**config.mk**
```make
export PLATFORM = asap7
export DESIGN_NAME = cache_miss_ctrl
export DESIGN_NICKNAME = d
export VERILOG_FILES = /design/src/rtl/cache_ctrl_pkg.sv /design/src/rtl/sat_counter.sv /design/src/rtl/cache_miss_ctrl.sv
export SDC_FILE = /design/constraint.sdc
export NUM_CORES = 1
export LEC_CHECK = 0
export ABC_AREA = 1
export ABC_CLOCK_PERIOD_IN_PS = 610
export BUFFER_PORTS_ARGS = -buffer_cell BUFx2_ASAP7_75t_R
export CORE_MARGIN = 1
export CORE_UTILIZATION = 55
export CORNER = WC
export CTS_CLUSTER_DIAMETER = 10
export CTS_CLUSTER_SIZE = 20
export DETAILED_ROUTE_END_ITERATION = 7
export GPL_ROUTABILITY_DRIVEN = 0
export PLACE_DENSITY_LB_ADDON = 0.2
export SLEW_MARGIN = 5
export SYNTH_ARGS = -nofsm -noshare
export SYNTH_HDL_FRONTEND = slang
export SYNTH_SLANG_ARGS = --single-unit
```
**constraint.sdc**
```tcl
# times in ps, capacitances in fF
create_clock -name clock -period 610 [get_ports clock]
set_input_delay 30.5 -clock clock [delete_from_list [all_inputs] [get_ports clock]]
set_output_delay 30.5 -clock clock [all_outputs]
set_load 0.5 [all_outputs]
```
**src/rtl/cache_ctrl_pkg.sv**
```systemverilog
// Shared types and constants for the L1 miss sequencer: FSM states, field widths and
// the RAM address layout used for both write-back and fill.
package cache_ctrl_pkg;

    localparam int unsigned IDX_W  = 2;
    localparam int unsigned TAG_W  = 3;
    localparam int unsigned DAT_W  = 3;
    localparam int unsigned ADDR_W = 8;

    typedef enum logic [2:0] {
        StIdle,
        StLookup,
        StWriteback,
        StFillWait,
        StAlloc,
        StFill,
        StResp
    } state_e;

    // A line is one word, so its RAM address is simply {0, tag, index}.
    function automatic logic [ADDR_W-1:0] ram_addr(input logic [TAG_W-1:0] tag,
                                                   input logic [IDX_W-1:0] idx);
        return {{(ADDR_W - TAG_W - IDX_W){1'b0}}, tag, idx};
    endfunction

endpackage

```
**src/rtl/sat_counter.sv**
```systemverilog
// Statistics counter that sticks at all-ones instead of wrapping.
module sat_counter #(
    parameter int unsigned W = 8
) (
    input  logic         clock,
    input  logic         reset,
    input  logic         inc,
    output logic [W-1:0] count
);

    logic [W-1:0] count_q, count_d;

    always_comb begin
        count_d = count_q;
        if (inc && (count_q != '1)) begin
            count_d = count_q + W'(1);
        end
    end

    always_ff @(posedge clock) begin
        if (reset) begin
            count_q <= '0;
        end else begin
            count_q <= count_d;
        end
    end

    assign count = count_q;

endmodule

```
**src/rtl/cache_miss_ctrl.sv**
```systemverilog
// One-request-at-a-time sequencer between the CPU port, a 2-way 4-set L1 array and RAM:
// tag lookup, hit completion, dirty write-back, RAM fill / store allocate, LRU update.
module cache_miss_ctrl
    import cache_ctrl_pkg::*;
#(
    parameter int unsigned RAM_RD_LAT = 2,
    parameter int unsigned CNT_W      = 8
) (
    input  logic             clock,
    input  logic             reset,
    input  logic             req,
    input  logic             we,
    input  logic [7:0]       addr,
    input  logic [2:0]       wdata,
    output logic             ready,
    output logic             done,
    output logic [2:0]       rdata,
    output logic [1:0]       cache_index,
    output logic [2:0]       cache_tag,
    input  logic             hit,
    input  logic             hit_way,
    input  logic [2:0]       hit_data,
    input  logic             victim_way,
    input  logic             victim_valid,
    input  logic             victim_dirty,
    input  logic [2:0]       victim_tag,
    input  logic [2:0]       victim_data,
    output logic             cache_wr,
    output logic             cache_way,
    output logic [2:0]       cache_wtag,
    output logic [2:0]       cache_wdata,
    output logic             cache_wdirty,
    output logic             lru_touch,
    output logic [7:0]       ram_address,
    output logic [7:0]       data_ram,
    output logic             wren_ram,
    input  logic [7:0]       qram,
    output logic [CNT_W-1:0] hit_count,
    output logic [CNT_W-1:0] miss_count,
    output logic [CNT_W-1:0] wb_count
);

    localparam int unsigned LatW = (RAM_RD_LAT > 1) ? $clog2(RAM_RD_LAT) : 1;
    localparam logic [LatW-1:0] LatInit = LatW'(RAM_RD_LAT - 1);

    state_e             state_q, state_d;
    logic               we_q, we_d;
    logic [IDX_W-1:0]   idx_q, idx_d;
    logic [TAG_W-1:0]   tag_q, tag_d;
    logic [DAT_W-1:0]   wdata_q, wdata_d;
    logic               vway_q, vway_d;
    logic [TAG_W-1:0]   vtag_q, vtag_d;
    logic [DAT_W-1:0]   vdata_q, vdata_d;
    logic [DAT_W-1:0]   rdata_q, rdata_d;
    logic [LatW-1:0]    lat_q, lat_d;
    logic               hit_inc, miss_inc, wb_inc;

    // Upper address bits and upper RAM data bits carry nothing for this cache.
    logic unused_bits;
    assign unused_bits = ^{qram[7:DAT_W], addr[7:5]};

    always_comb begin
        state_d      = state_q;
        we_d         = we_q;
        idx_d        = idx_q;
        tag_d        = tag_q;
        wdata_d      = wdata_q;
        vway_d       = vway_q;
        vtag_d       = vtag_q;
        vdata_d      = vdata_q;
        rdata_d      = rdata_q;
        lat_d        = lat_q;
        hit_inc      = 1'b0;
        miss_inc     = 1'b0;
        wb_inc       = 1'b0;
        ready        = 1'b0;
        done         = 1'b0;
        cache_wr     = 1'b0;
        cache_way    = 1'b0;
        cache_wtag   = '0;
        cache_wdata  = '0;
        cache_wdirty = 1'b0;
        lru_touch    = 1'b0;
        ram_address  = '0;
        data_ram     = '0;
        wren_ram     = 1'b0;
        cache_index  = (state_q != StIdle) ? idx_q : '0;
        cache_tag    = (state_q != StIdle) ? tag_q : '0;

        unique case (state_q)
            StIdle: begin
                ready = 1'b1;
                if (req) begin
                    we_d    = we;
                    idx_d   = addr[1:0];
                    tag_d   = addr[4:2];
                    wdata_d = wdata;
                    state_d = StLookup;
                end
            end
            StLookup: begin
                if (hit) begin
                    hit_inc   = 1'b1;
                    lru_touch = 1'b1;
                    cache_way = hit_way;
                    if (we_q) begin
                        cache_wr     = 1'b1;
                        cache_wtag   = tag_q;
                        cache_wdata  = wdata_q;
                        cache_wdirty = 1'b1;
                    end else begin
                        rdata_d = hit_data;
                    end
                    state_d = StResp;
                end else begin
                    miss_inc = 1'b1;
                    vway_d   = victim_way;
                    vtag_d   = victim_tag;
                    vdata_d  = victim_data;
                    if (victim_valid && victim_dirty) begin
                        state_d = StWriteback;
                    end else if (we_q) begin
                        state_d = StAlloc;
                    end else begin
                        state_d = StFillWait;
                        lat_d   = LatInit;
                    end
                end
            end
            StWriteback: begin
                wren_ram    = 1'b1;
                ram_address = ram_addr(vtag_q, idx_q);
                data_ram    = {{(ADDR_W - DAT_W){1'b0}}, vdata_q};
                wb_inc      = 1'b1;
                if (we_q) begin
                    state_d = StAlloc;
                end else begin
                    state_d = StFillWait;
                    lat_d   = LatInit;
                end
            end
            StFillWait: begin
                ram_address = ram_addr(tag_q, idx_q);
                if (lat_q == '0) begin
                    state_d = StFill;
                end else begin
                    lat_d = lat_q - LatW'(1);
                end
            end
            StFill: begin
                cache_wr    = 1'b1;
                cache_way   = vway_q;
                cache_wtag  = tag_q;
                cache_wdata = qram[DAT_W-1:0];
                lru_touch   = 1'b1;
                rdata_d     = qram[DAT_W-1:0];
                state_d     = StResp;
            end
            StAlloc: begin
                cache_wr     = 1'b1;
                cache_way    = vway_q;
                cache_wtag   = tag_q;
                cache_wdata  = wdata_q;
                cache_wdirty = 1'b1;
                lru_touch    = 1'b1;
                state_d      = StResp;
            end
            StResp: begin
                done    = 1'b1;
                state_d = StIdle;
            end
            default: state_d = StIdle;
        endcase
    end

    always_ff @(posedge clock) begin
        if (reset) begin
            state_q <= StIdle;
            we_q    <= 1'b0;
            idx_q   <= '0;
            tag_q   <= '0;
            wdata_q <= '0;
            vway_q  <= 1'b0;
            vtag_q  <= '0;
            vdata_q <= '0;
            rdata_q <= '0;
            lat_q   <= '0;
        end else begin
            state_q <= state_d;
            we_q    <= we_d;
            idx_q   <= idx_d;
            tag_q   <= tag_d;
            wdata_q <= wdata_d;
            vway_q  <= vway_d;
            vtag_q  <= vtag_d;
            vdata_q <= vdata_d;
            rdata_q <= rdata_d;
            lat_q   <= lat_d;
        end
    end

    assign rdata = rdata_q;

    sat_counter #(.W(CNT_W)) u_hit_cnt (
        .clock (clock),
        .reset (reset),
        .inc   (hit_inc),
        .count (hit_count)
    );

    sat_counter #(.W(CNT_W)) u_miss_cnt (
        .clock (clock),
        .reset (reset),
        .inc   (miss_inc),
        .count (miss_count)
    );

    sat_counter #(.W(CNT_W)) u_wb_cnt (
        .clock (clock),
        .reset (reset),
        .inc   (wb_inc),
        .count (wb_count)
    );

endmodule

```
Yosys cells after proc, flatten, opt, wreduce, memory -nomap -nowiden. Index checks and enable logic that the tools add are counted.

Mux-type cells: 38. $add $sub $neg: 4. Bitwise logic cells: 1. Reductions and logical operators: 14. Equality and inequality tests: 15.

Operator list (count): two-way mux 3 bit (13); adder 8 x 1 -> 8 bit, second input constant (3); inequality test 8 bit, second input constant (3); case mux 3 bit (5 select lines) (1); two-way mux 1 bit (14); inequality test 2 bit, second input constant (6); case mux 3 bit (2 select lines) (2); case mux 5 bit (2 select lines) (1); == test 3 bit, second input constant (3); case mux 3 bit (3 select lines) (1); case mux 1 bit (2 select lines) (4); == test 3 x 2 -> 1 bit, second input constant (2); AND reduction 2 bit (3); AND reduction 3 bit (2); nonzero test 3 bit (2); logical AND 1 bit (4); == test 3 x 1 -> 1 bit, second input constant (1); zero test 3 bit (1); case mux 1 bit (3 select lines) (1); two-way mux 2 bit (1); nonzero test 2 bit (1); OR reduction 2 bit (1); NOT 1 bit (1); subtractor 1 bit, second input constant (1).

Output and inout bits: 61. Word-level logic and storage cells: 85. Input bits: 37. Register bits after elaboration: 47.

Logic depth before layout (Yosys ltp). Gate-level depths: netlist of the first run.

Depth in word-level cells: 4. Gate-level depth with buffers: 9. Gate-level depth less buffers: 7.

Cells and area by module. A second synthesis of the first run with hierarchy kept.

Cell total of the unflattened synthesis: 360. Area, all modules: 43.900 um^2.

By module, submodules not included: cache_miss_ctrl (sequential area each 6.707 um^2, area an instance 22.993 um^2, times used 1, cells each 183); sat_counter (sequential area each 2.333 um^2, area an instance 6.969 um^2, times used 3, cells each 59).

Worst setup path after synthesis of the first run. Ideal clock, no wire load.

Path type: flip-flop to flip-flop. Start: register state_q[0]. End: register u_miss_cnt.count_q[5], in the netlist u_miss_cnt.count[5]. Setup time: 30.0 ps. Stages on the path, launching flop included: 8. Arrival time: 308.8 ps. Slack: 271.2 ps. Buffers on the path: 1. Period minus slack after synthesis: 338.8 ps. Data required time: 580.0 ps. Cells stage by stage: DFFHQNx1 > BUFx12f > INVx8 > NAND3x2 > NOR2x2 > NAND2x1 > NOR3x1 > NOR2x2.

Word-level cells in the longest chain between the ends: 3.

RTL lines: start: declaration (RTL line cache_miss_ctrl.sv:46) `state_e state_q, state_d;`; start signal: assignment (RTL line cache_miss_ctrl.sv:178) `state_q <= StIdle;`; start signal: assignment (RTL line cache_miss_ctrl.sv:189) `state_q <= state_d;`; == test 3 x 1 -> 1 bit (RTL line cache_miss_ctrl.sv:90) `unique case (state_q)`; two-way mux 1 bit (RTL line cache_miss_ctrl.sv:90); logical AND 1 bit (RTL line sat_counter.sv:15) `if (inc && (count_q != '1)) begin`; end signal: assignment (RTL line sat_counter.sv:24) `count_q <= count_d;`; end: declaration (RTL line sat_counter.sv:11) `logic [W-1:0] count_q, count_d;`.

No other way between the ends. A chain may end at the register's enable or synchronous reset.

Worst setup path after layout of the first run.
Start: register state_q[1]. End: output port cache_wdata[0].

Word-level cells in the longest chain between the ends: 2.

RTL lines: == test 3 bit / == test 3 x 1 -> 1 bit (equally long branches) (RTL line cache_miss_ctrl.sv:90); case mux 3 bit (3 select lines) * (RTL line cache_miss_ctrl.sv:90); end: declaration (RTL line cache_miss_ctrl.sv:31) `output logic [2:0] cache_wdata,`.

Every way passes the cells marked *; elsewhere a longest branch is shown, timed or not.

==> run_results.csv, run 1 <==
group,metric,value,unit
global_routing,grt_pass1_wl,1340,um
min_path,hp-class,"primary input to flip-flop",
timing,fin_skew,8.85,ps
route,vias_per_cell,5.89,
floorplan,die_area,122,um^2
critical_path,cp_slowest_cell,"DFFHQNx1",
synthesis,ys_ff_latch,47,
floorplan,coreArea,80.4,um^2
cts,clk_latency,86,ps
critical_path,crit_type,"flip-flop to primary output",
route,ant_nets,0,
critical_path,path_max_fanout,7,
final_layout,syn_to_final_growth,20.2,%
placed_design,dp_hpwl,615,um
timing,worst_pin_slew,224,ps
floorplan,die_w,11.1,um
timing,fmax,1.87,GHz
pwr,power.leakage,667,nW
placed_design,placed_area,50.4,um^2
final_layout,antennaDiodeCount,0,
timing,setup_tns,0,ps
placed_design,port_buffers,81,
timing,timing.slew.headroom,29.9,%
timing,rsz0062_at_grt,"false",
timing,hold_viol_final,0,
critical_path,slowest_delay,147,ps
critical_path,cp.required,580,ps
synthesis,synth_area,45.1,um^2
route,wirelength,796,um
route,wl_per_cell,1.48,um
synthesis,ys_seq_area_share,30.4,%
floorplan,die_y,11.1,um
cts,cts_root_buffer,"BUFx2",
placed_design,pre_cts_ws,168,ps
final_layout,fin_area,54.2,um^2
cts,path_clk_slew,70,ps
global_routing,grt_pass1_vias,3196,
timing,period_share,87.5,%
final_layout,nets,509,
route,first_pass_iters,3,
cts,cts_tree,"built",
timing,post-route-min-period,534,ps
floorplan,initial_core_util,56.1,%
pwr,p_per_area,4790,mW/mm^2
timing,slew_violations,0,
synthesis,yosysUniqueCellTypes,30,
pwr,power,260,uW
global_routing,grt_max_degree,24,
final_layout,fillers,488,
critical_path,arrival,503,ps
route,drc_errors,0,
critical_path,endpoint_kind,"primary output",
critical_path,start_kind,"flip-flop",
cts,cts.sinks,47,
critical_path,cpMostUsedCell,"NOR2x1",
route,drtIter0Drc,33,
route,via_count,3175,
final_layout,drive_above_1_share,37.8,%
timing,setup_viol_count_final,0,
final_layout,ff_latch_area,13.7,um^2
critical_path,crit_start,"state_q[1]",
cts,cts_buffer_depth,2,
outcome,status,"complete, no violations",
synthesis,yosys_warnings,1,
critical_path,cp_cell_sequence,"INVx3, NOR2x1, NAND2x1, NOR2x1, INVx1, OAI21x1, BUFx2",
critical_path,r2r-start,"state_q[0]",
cts,htree_levels,2,
timing,holdWs,4.35,ps
pwr,vdd_drop_max,0.00179,V
job,max_cap_violations,0,
min_path,hold_start,"req",
global_routing,grtUsageTotal,8.26,%
cts,cts_resized,0,
floorplan,pin_count,98,
global_routing,grt-ovfl-total,0,
floorplan,placementRows,33,
timing,fin_ws,76.3,ps
synthesis,syn_inst,359,
cts,numCtsBuffers,5,
final_layout,multi_input_area,25.8,um^2
synthesis,synth.avg_cell_area,0.126,um^2
path summary, 6_finish.rpt:
path,to,slack (ps),depth (start not counted)
max,cache_wdata[0],76,7
min,state_q[0],4,5
max reg2reg,wdata_q[1],154,4
min reg2reg,lat_q,78,1
critical path, delay by kind of cell (launching register included):
| family | cells | cell delay, ps |
|---|---|---|
| AND/OR/NAND/NOR | 3 | 156 |
| AO/OA/AOI/OAI | 1 | 18 |
| buffers and inverters | 3 | 94 |
| flip-flops | 1 | 147 |
state kept, by name, summed over array words and instances, names as in the netlist:
signal            count
idx_q                 2
lat_q                 1
rdata                 3
state_q               3
tag_q                 3
u_hit_cnt.count       8
u_miss_cnt.count      8
u_wb_cnt.count        8
vdata_q               3
vtag_q                3
vway_q                1
wdata_q               3
we_q                  1
layout make-up:
| cell class | instances | share of cell area, % |
|---|---|---|
| clock buffer | 7 | 1.26 |
| timing repair buffer | 124 | 16.7 |
| sequential | 47 | 25.3 |
| tap | 66 | 3.55 |
| inverter | 54 | 4.92 |
| multi-input combinational | 232 | 47.5 |
| tie | 8 | 0.645 |
| clock inverter | 1 | 0.134 |
cells by family after synthesis:
logic type      synth area share [%]
compound gates                  26.2
xor+xnor                        1.42
buf+inv                         12.4
flops                           30.4
other cells                   0.0970
simple gates                    29.6
cells in the mapped netlist:
| master | n | area [um^2] |
|---|---|---|
| NAND2x1 | 32 | 2.80 |
| NAND3x1 | 15 | 2.41 |
| NAND2x2 | 4 | 0.583 |
| NOR3x1 | 8 | 1.28 |
| OA21x2 | 14 | 1.43 |
| OR4x2 | 1 | 0.117 |
| INVx2 | 4 | 0.233 |
| AND3x1 | 6 | 0.525 |
| TIELOx1 | 1 | 0.0437 |
| AOI211x1 | 1 | 0.175 |
| OAI22x1 | 3 | 0.437 |
| AO32x1 | 1 | 0.117 |
| INVx8 | 2 | 0.292 |
| DFFHQNx1 | 47 | 13.7 |
| NOR2x1 | 42 | 3.67 |
| BUFx2 | 14 | 1.02 |
| OAI21x1 | 34 | 3.97 |
| AOI22x1 | 1 | 0.146 |
| INVx3 | 1 | 0.0729 |
| XOR2x2 | 4 | 0.642 |
| AND2x2 | 11 | 0.962 |
| AO21x1 | 6 | 0.525 |
| BUFx3 | 3 | 0.262 |
| BUFx12f | 4 | 1.05 |
| NOR2x2 | 4 | 0.583 |
| AND4x1 | 1 | 0.102 |
| INVx1 | 47 | 2.06 |
| BUFx6f | 4 | 0.583 |
| NAND3x2 | 1 | 0.292 |
| AOI21x1 | 43 | 5.02 |
report_power, final:
group / switching (mW) / internal (mW)
Sequential: 0.0162 / 0.0935
Clock: 0.0235 / 0.0149
Combinational: 0.0648 / 0.0462
layout by cell type (no fill, tap or decap), types with 5 or more instances in the layout:
cell / Yosys / final
INVx1: 47 / 46
NOR2x1: 42 / 42
AO21x1: 6 / 6
AND3x1: 6 / 6
OA21x2: 14 / 14
NAND3x1: 15 / 15
AOI21x1: 43 / 43
NOR3x1: 8 / 8
AND2x2: 11 / 11
INVx2: 4 / 5
TIELOx1: 1 / 8
OAI21x1: 34 / 34
NAND2x1: 32 / 32
DFFHQNx1: 47 / 47
BUFx2: 14 / 129
routing by layer:
metal | wire, um | track usage, % | up-vias
M7 | 0 | 0 | -
M6 | 0 | 0 | 0
M5 | 48 | 3.65 | 0
M4 | 76 | 3.71 | 59
M3 | 372 | 15.9 | 150
M2 | 297 | 17.3 | 1609
M1 | - | - | 1357
per-stage QoR:
| step | util, % | instances |
|---|---|---|
| final | 67.5 | 539 |
| after global routing | 67.5 | 539 |
| after CTS | 67.5 | 539 |
| after detailed placement | 62.7 | 489 |
| after global placement | 62.7 | 489 |
| after floorplan | - | 366 |
repair_timing:
item	4_1_cts	5_1_grt
setup buffers	0	0
hold endpoints to repair	21	0
setup endpoints to repair	0	0
hold buffers	42	0
Note: power is estimated with default switching activity, not from simulation.
==> run 2: changes to the inputs <==
--- a/config.mk
+++ b/config.mk
@@ -7,13 +7,13 @@
 export LEC_CHECK = 0
 export ABC_AREA = 1
 export ABC_CLOCK_PERIOD_IN_PS = 610
-export BUFFER_PORTS_ARGS = -buffer_cell BUFx2_ASAP7_75t_R
 export CORE_MARGIN = 1
 export CORE_UTILIZATION = 55
 export CORNER = WC
 export CTS_CLUSTER_DIAMETER = 10
 export CTS_CLUSTER_SIZE = 20
 export DETAILED_ROUTE_END_ITERATION = 7
+export DONT_BUFFER_PORTS = 1
 export GPL_ROUTABILITY_DRIVEN = 0
 export PLACE_DENSITY_LB_ADDON = 0.2
 export SLEW_MARGIN = 5
==> run 2 against run 1 <==
Against the previous run: core utilization shrank 5.8 points; via count fell by 4.3%; highest routed layer unchanged; critical endpoint is now cache_wdata[1]; count of clock-buffer cells in the layout fell by 1.
==> run_results.csv, run 2 (synthesis gave the netlist of run 1 again) <==
group,metric,value,unit
floorplan,pin_count,98,
final_layout,fin_area,49.6,um^2
route,wirelength,814,um
critical_path,endpoint_kind,"primary output",
cts,cts_tree,"built",
timing,rsz0062_at_grt,"false",
final_layout,layout_common_cells,"BUFx2 (70), DFFHQNx1 (47), INVx1 (46)",
final_layout,antennaDiodeCount,0,
route,first_pass_iters,2,
cts,htree_levels,2,
final_layout,layout.cells.most_common,"BUFx2",
placed_design,dp_hpwl,583,um
global_routing,grtUsageTotal,8.29,%
final_layout,syn_to_final_growth,9.99,%
pwr,power.leakage,563,nW
floorplan,initial_core_util,56.1,%
timing,fmax,2.02,GHz
cts,path_clk_slew,65,ps
cts,cts_buffer_depth,2,
route,vias_per_cell,6.36,
cts,cts.sinks,47,
floorplan,die_area,122,um^2
timing,fin_skew,8.06,ps
cts,clk_latency,84,ps
critical_path,crit_type,"flip-flop to primary output",
critical_path,cp.required,580,ps
timing,slew_violations,0,
min_path,hold_start,"reset",
min_path,hold_end,"u_hit_cnt.count[4]",
route,ant_nets,0,
timing,period_share,81.3,%
timing,post-route-min-period,496,ps
route,wl_per_cell,1.70,um
placed_design,port_buffers,0,
critical_path,r2r-end,"wdata_q[1]",
global_routing,grt_pass1_wl,1330,um
cts,cts_root_buffer,"BUFx2",
timing,worst_pin_slew,233,ps
outcome,status,"complete, no violations",
floorplan,die_y,11.1,um
cts,numCtsBuffers,5,
critical_path,path_max_fanout,7,
route,drc_errors,0,
min_path,hp-class,"primary input to flip-flop",
timing,setup_tns,0,ps
floorplan,placementRows,33,
floorplan,coreArea,80.4,um^2
global_routing,grt_pass1_vias,3062,
placed_design,placed_area,44.4,um^2
route,via_count,3038,
critical_path,r2r-start,"state_q[0]",
global_routing,grt-ovfl-total,0,
timing,timing.slew.headroom,27.1,%
critical_path,ff2ff_path_depth,5,
pwr,p_per_area,5000,mW/mm^2
job,max_cap_violations,0,
final_layout,nets,449,
critical_path,r2r_slack,124,ps
final_layout,drive_above_1_share,28.6,%
timing,setup_viol_count_final,0,
pwr,vdd_drop_max,0.00164,V
critical_path,arrival,466,ps
critical_path,start_kind,"flip-flop",
cts,cts_resized,0,
timing,hold_viol_final,0,
min_path,holdPathStages,3,
final_layout,fillers,442,
floorplan,die_w,11.1,um
route,drtIter0Drc,26,
global_routing,grt_max_degree,25,
[run 2: per-stage QoR]
stage / worst slack [ps] / power (mW) / cells / hold slack (ps) / utilization [%]
global route: 86.6 / 0.258 / 478 / 7.86 / 61.7
global placement: 169 / 0.205 / 407 / 25.5 / 55.3
detailed placement: 166 / 0.206 / 407 / 26.0 / 55.3
floorplan: 271 / 0.216 / 366 / 39.4 / -
CTS: 108 / 0.249 / 478 / 5.97 / 61.7
finish: 114 / 0.248 / 478 / 8.09 / 61.7
[run 2: critical path, stage by stage (launching register included)]
cell and delay (ps):
DFFHQNx1 146, INVx3 36, NOR2x1 39, NAND2x1 72
NOR2x1 42, INVx1 26, OAI21x1 19
[run 2: worst max path at each step]
stage / start / end / slack (ps) / depth (start not counted)
finish: state_q[1] / cache_wdata[1] / 114 / 6
floorplan: state_q[0] / u_miss_cnt.count[5] / 271 / 7
global placement: state_q[0] / wdata_q[2] / 169 / 4
detailed placement: state_q[0] / wdata_q[0] / 166 / 4
global route: state_q[1] / cache_wdata[1] / 87 / 6
CTS: state_q[1] / cache_wdata[2] / 108 / 6
[run 2: power by group]
group	internal [mW]	total [mW]	leakage, nW	switching, mW
logic	0.0427	0.107	434	0.0641
registers	0.0935	0.110	123	0.0165
clock network	0.00845	0.0308	6.72	0.0224
[run 2: cell type report]
type / instances / area, um^2 / share of cell area [%]
Sequential cell: 47 / 13.7 / 27.6
Tap cell: 66 / 1.92 / 3.88
Timing Repair Buffer: 64 / 4.67 / 9.41
Inverter: 54 / 2.67 / 5.38
Multi-Input combinational cell: 232 / 25.8 / 52.0
Clock buffer: 6 / 0.437 / 0.882
Clock inverter: 1 / 0.0729 / 0.147
Tie cell: 8 / 0.350 / 0.705
[run 2: metal layers]
metal  part of all wire, %  wire (um)  GRT usage, %
M5                     6.1         50          3.28
M7                       0          0             0
M2                      38        310          17.5
M3                      45        367          15.7
M6                       0          0             0
M4                      11         86          4.27
[run 2: repair_timing]
item / CTS / global route
setup buffers: 0 / 0
hold buffers: 64 / 0
endpoints found under the hold margin: 38 / 0
==> run 3: changes to the inputs <==
--- a/config.mk
+++ b/config.mk
@@ -6,7 +6,7 @@
 export NUM_CORES = 1
 export LEC_CHECK = 0
 export ABC_AREA = 1
-export ABC_CLOCK_PERIOD_IN_PS = 610
+export ABC_CLOCK_PERIOD_IN_PS = 458
 export CORE_MARGIN = 1
 export CORE_UTILIZATION = 55
 export CORNER = WC
==> constraint.sdc (replaced) <==
# times in ps, capacitances in fF
create_clock -name clock -period 458 [get_ports clock]
set_input_delay 22.9 -clock clock [delete_from_list [all_inputs] [get_ports clock]]
set_output_delay 22.9 -clock clock [all_outputs]
set_load 0.5 [all_outputs]
==> run 3 against run 2 <==
Against the previous run: clock power rose to 2.7 times the previous value; critical path depth up 1; largest power group is now combinational cells; sequential share of layout area down 1.4 points; clock skew up 2.4 ps; total power up 59%; critical endpoint is now wdata_q[2]; largest cell class unchanged; register-to-register slack worse by 100 ps.
==> run_results.csv, run 3 (synthesis gave the netlist of run 1 again) <==
group,metric,value,unit
outcome,status,"complete, no violations",
final_layout,drive_above_1_share,33.7,%
final_layout,syn_to_final_growth,16.2,%
critical_path,r2r-end,"wdata_q[2]",
critical_path,endpoint_kind,"flip-flop",
route,vias_per_cell,6.29,
timing,timing.slew.headroom,19.6,%
floorplan,initial_core_util,56.1,%
route,first_pass_iters,4,
final_layout,layout_common_cells,"BUFx2 (91), INVx1 (46), DFFHQNx1 (44)",
critical_path,start_kind,"flip-flop",
timing,hold_viol_final,0,
route,wl_per_cell,1.68,um
floorplan,die_area,122,um^2
final_layout,fillers,438,
route,wirelength,842,um
critical_path,r2r_slack,22,ps
timing,post-route-min-period,436,ps
final_layout,layout.cells.most_common,"BUFx2",
min_path,holdPathStages,5,
global_routing,grt_pass1_wl,1330,um
cts,cts_buffer_depth,2,
global_routing,grt-ovfl-total,0,
pwr,power.leakage,614,nW
critical_path,cp_slowest_cell,"DFFHQNx2",
cts,numCtsBuffers,5,
route,wl_m4,91,um
final_layout,ff_latch_area,13.7,um^2
critical_path,cp_cell_sequence,"BUFx2, AND3x2, NAND2x2, BUFx2, AOI21x1, OA21x2, BUFx2",
cts,cts_root_buffer,"BUFx2",
min_path,hold_start,"addr[3]",
critical_path,r2r-start,"state_q[0]",
final_layout,fin_area,52.4,um^2
pwr,clkPwrFrac,21.0,%
pwr,p_per_area,7540,mW/mm^2
placed_design,port_buffers,0,
critical_path,crit_cells,7,
timing,fin_skew,10.5,ps
critical_path,ff2ff_path_depth,7,
pwr,sw_frac_of_total,37.2,%
global_routing,grt_max_degree,26,
placed_design,placed_cells,409,
final_layout,instances_no_fill,502,
timing,fmax,2.29,GHz
cts,cts.sinks,47,
pwr,vdd_drop_max,0.00298,V
pwr,p_int,248,uW
critical_path,cp.required,525,ps
pwr,power.net_switching,147,uW
floorplan,placementRows,33,
cts,clk_latency,88,ps
route,dr_wl_m3,396,um
cts,cts_tree,"built",
cts,htree_levels,2,
floorplan,die_y,11.1,um
job,max_cap_violations,0,
min_path,hold_end,"tag_q[1]",
pwr,pwr-share-comb,42.8,%
floorplan,die_w,11.1,um
route,drt-m2-wl,301,um
critical_path,cp_top_family,"buffers and inverters",
min_path,hp-class,"primary input to flip-flop",
timing,holdWs,5.58,ps
final_layout,antennaDiodeCount,0,
global_routing,grtUsageTotal,8.29,%
timing,slew_violations,0,
final_layout,nets,472,
timing,rsz0062_at_grt,"false",
final_layout,multi_input_area,25.9,um^2
global_routing,grt_pass1_vias,2995,
timing,period_share,95.1,%
placed_design,dp_hpwl,594,um
floorplan,pin_count,98,
floorplan,coreArea,80.4,um^2
critical_path,cp_num_buf_inv,3,
route,ant_nets,0,
critical_path,arrival,503,ps
placed_design,placed_area,44.6,um^2
timing,worst_pin_slew,257,ps
route,drc_errors,0,
critical_path,cpMostUsedCell,"BUFx2",
pwr,seq_power_share,36.3,%
route,drtIter0Drc,36,
route,via_count,3159,
timing,setup_viol_count_final,0,
cts,path_clk_slew,74,ps
critical_path,slowest_delay,119,ps
critical_path,path_max_fanout,17,
critical_path,crit_type,"flip-flop to flip-flop",
timing,setup_tns,0,ps
run 3: changes by cell type in the layout (fill, tap and decap cells not counted):
cell      delta
AND3x1       -1
AND3x2       +1
BUFx10       +1
BUFx2       +21
BUFx24       +2
BUFx6f       +1
DFFHQNx1     -3
DFFHQNx2     +3
INVx3        -1
NAND2x1      -1
NAND2x2      +1
run 3: worst max path at each step:
| stage | start | endpoint | slack, ps |
|---|---|---|---|
| 5_1_grt | state_q[2] | ram_address[3] | 1 |
| 2_1_floorplan | state_q[0] | u_miss_cnt.count[5] | 119 |
| 3_3_place_gp | state_q[0] | u_miss_cnt.count[5] | 57 |
| 4_1_cts | state_q[2] | cache_wtag[1] | 3 |
| 3_5_place_dp | state_q[0] | u_miss_cnt.count[5] | 56 |
| 6_report | state_q[0] | wdata_q[2] | 22 |
run 3: timing repair:
action	CTS	global route
setup endpoints to repair	13	15
pin swaps	0	3
hold buffers	64	6
gates resized for setup	4	1
setup buffers	4	11
endpoints found under the hold margin	39	7
run 3: power groups by stage:
stage | sequential [mW] | combinational [mW] | clock [mW]
final | 0.143 | 0.169 | 0.0829
after CTS | 0.144 | 0.154 | 0.0834
after global placement | 0.150 | 0.125 | 0
after detailed placement | 0.151 | 0.126 | 0
after global routing | 0.145 | 0.177 | 0.0864
after floorplan | 0.142 | 0.145 | 0
run 3: metrics by stage:
step | power [mW] | setup WS [ps] | util, %
after floorplan | 0.288 | 119 | -
after global placement | 0.276 | 57.4 | 55.5
after detailed placement | 0.277 | 56.2 | 55.5
after CTS | 0.382 | 2.55 | 63.6
after global routing | 0.408 | 1.35 | 65.2
final | 0.395 | 22.2 | 65.2
run 3: final cells by class:
class,instances,share of cell area (%)
Clock buffer,8,2.75
Inverter,54,5.09
Multi-Input combinational cell,232,49.3
Sequential cell,47,26.2
Tap cell,66,3.67
Tie cell,8,0.668
Timing Repair Buffer,87,12.2
run 3: routing by layer:
layer | share of wire [%] | global-route usage [%]
M5 | 6.2 | 2.63
M2 | 36 | 17.2
M7 | 0 | 0
M4 | 11 | 4.01
M6 | 0 | 0
M3 | 47 | 16.6
run 3: tightest hold or removal path, delay by kind of cell:
family | cells | cell delay [ps]
buffers and inverters | 3 | 79
AO/OA/AOI/OAI | 2 | 27
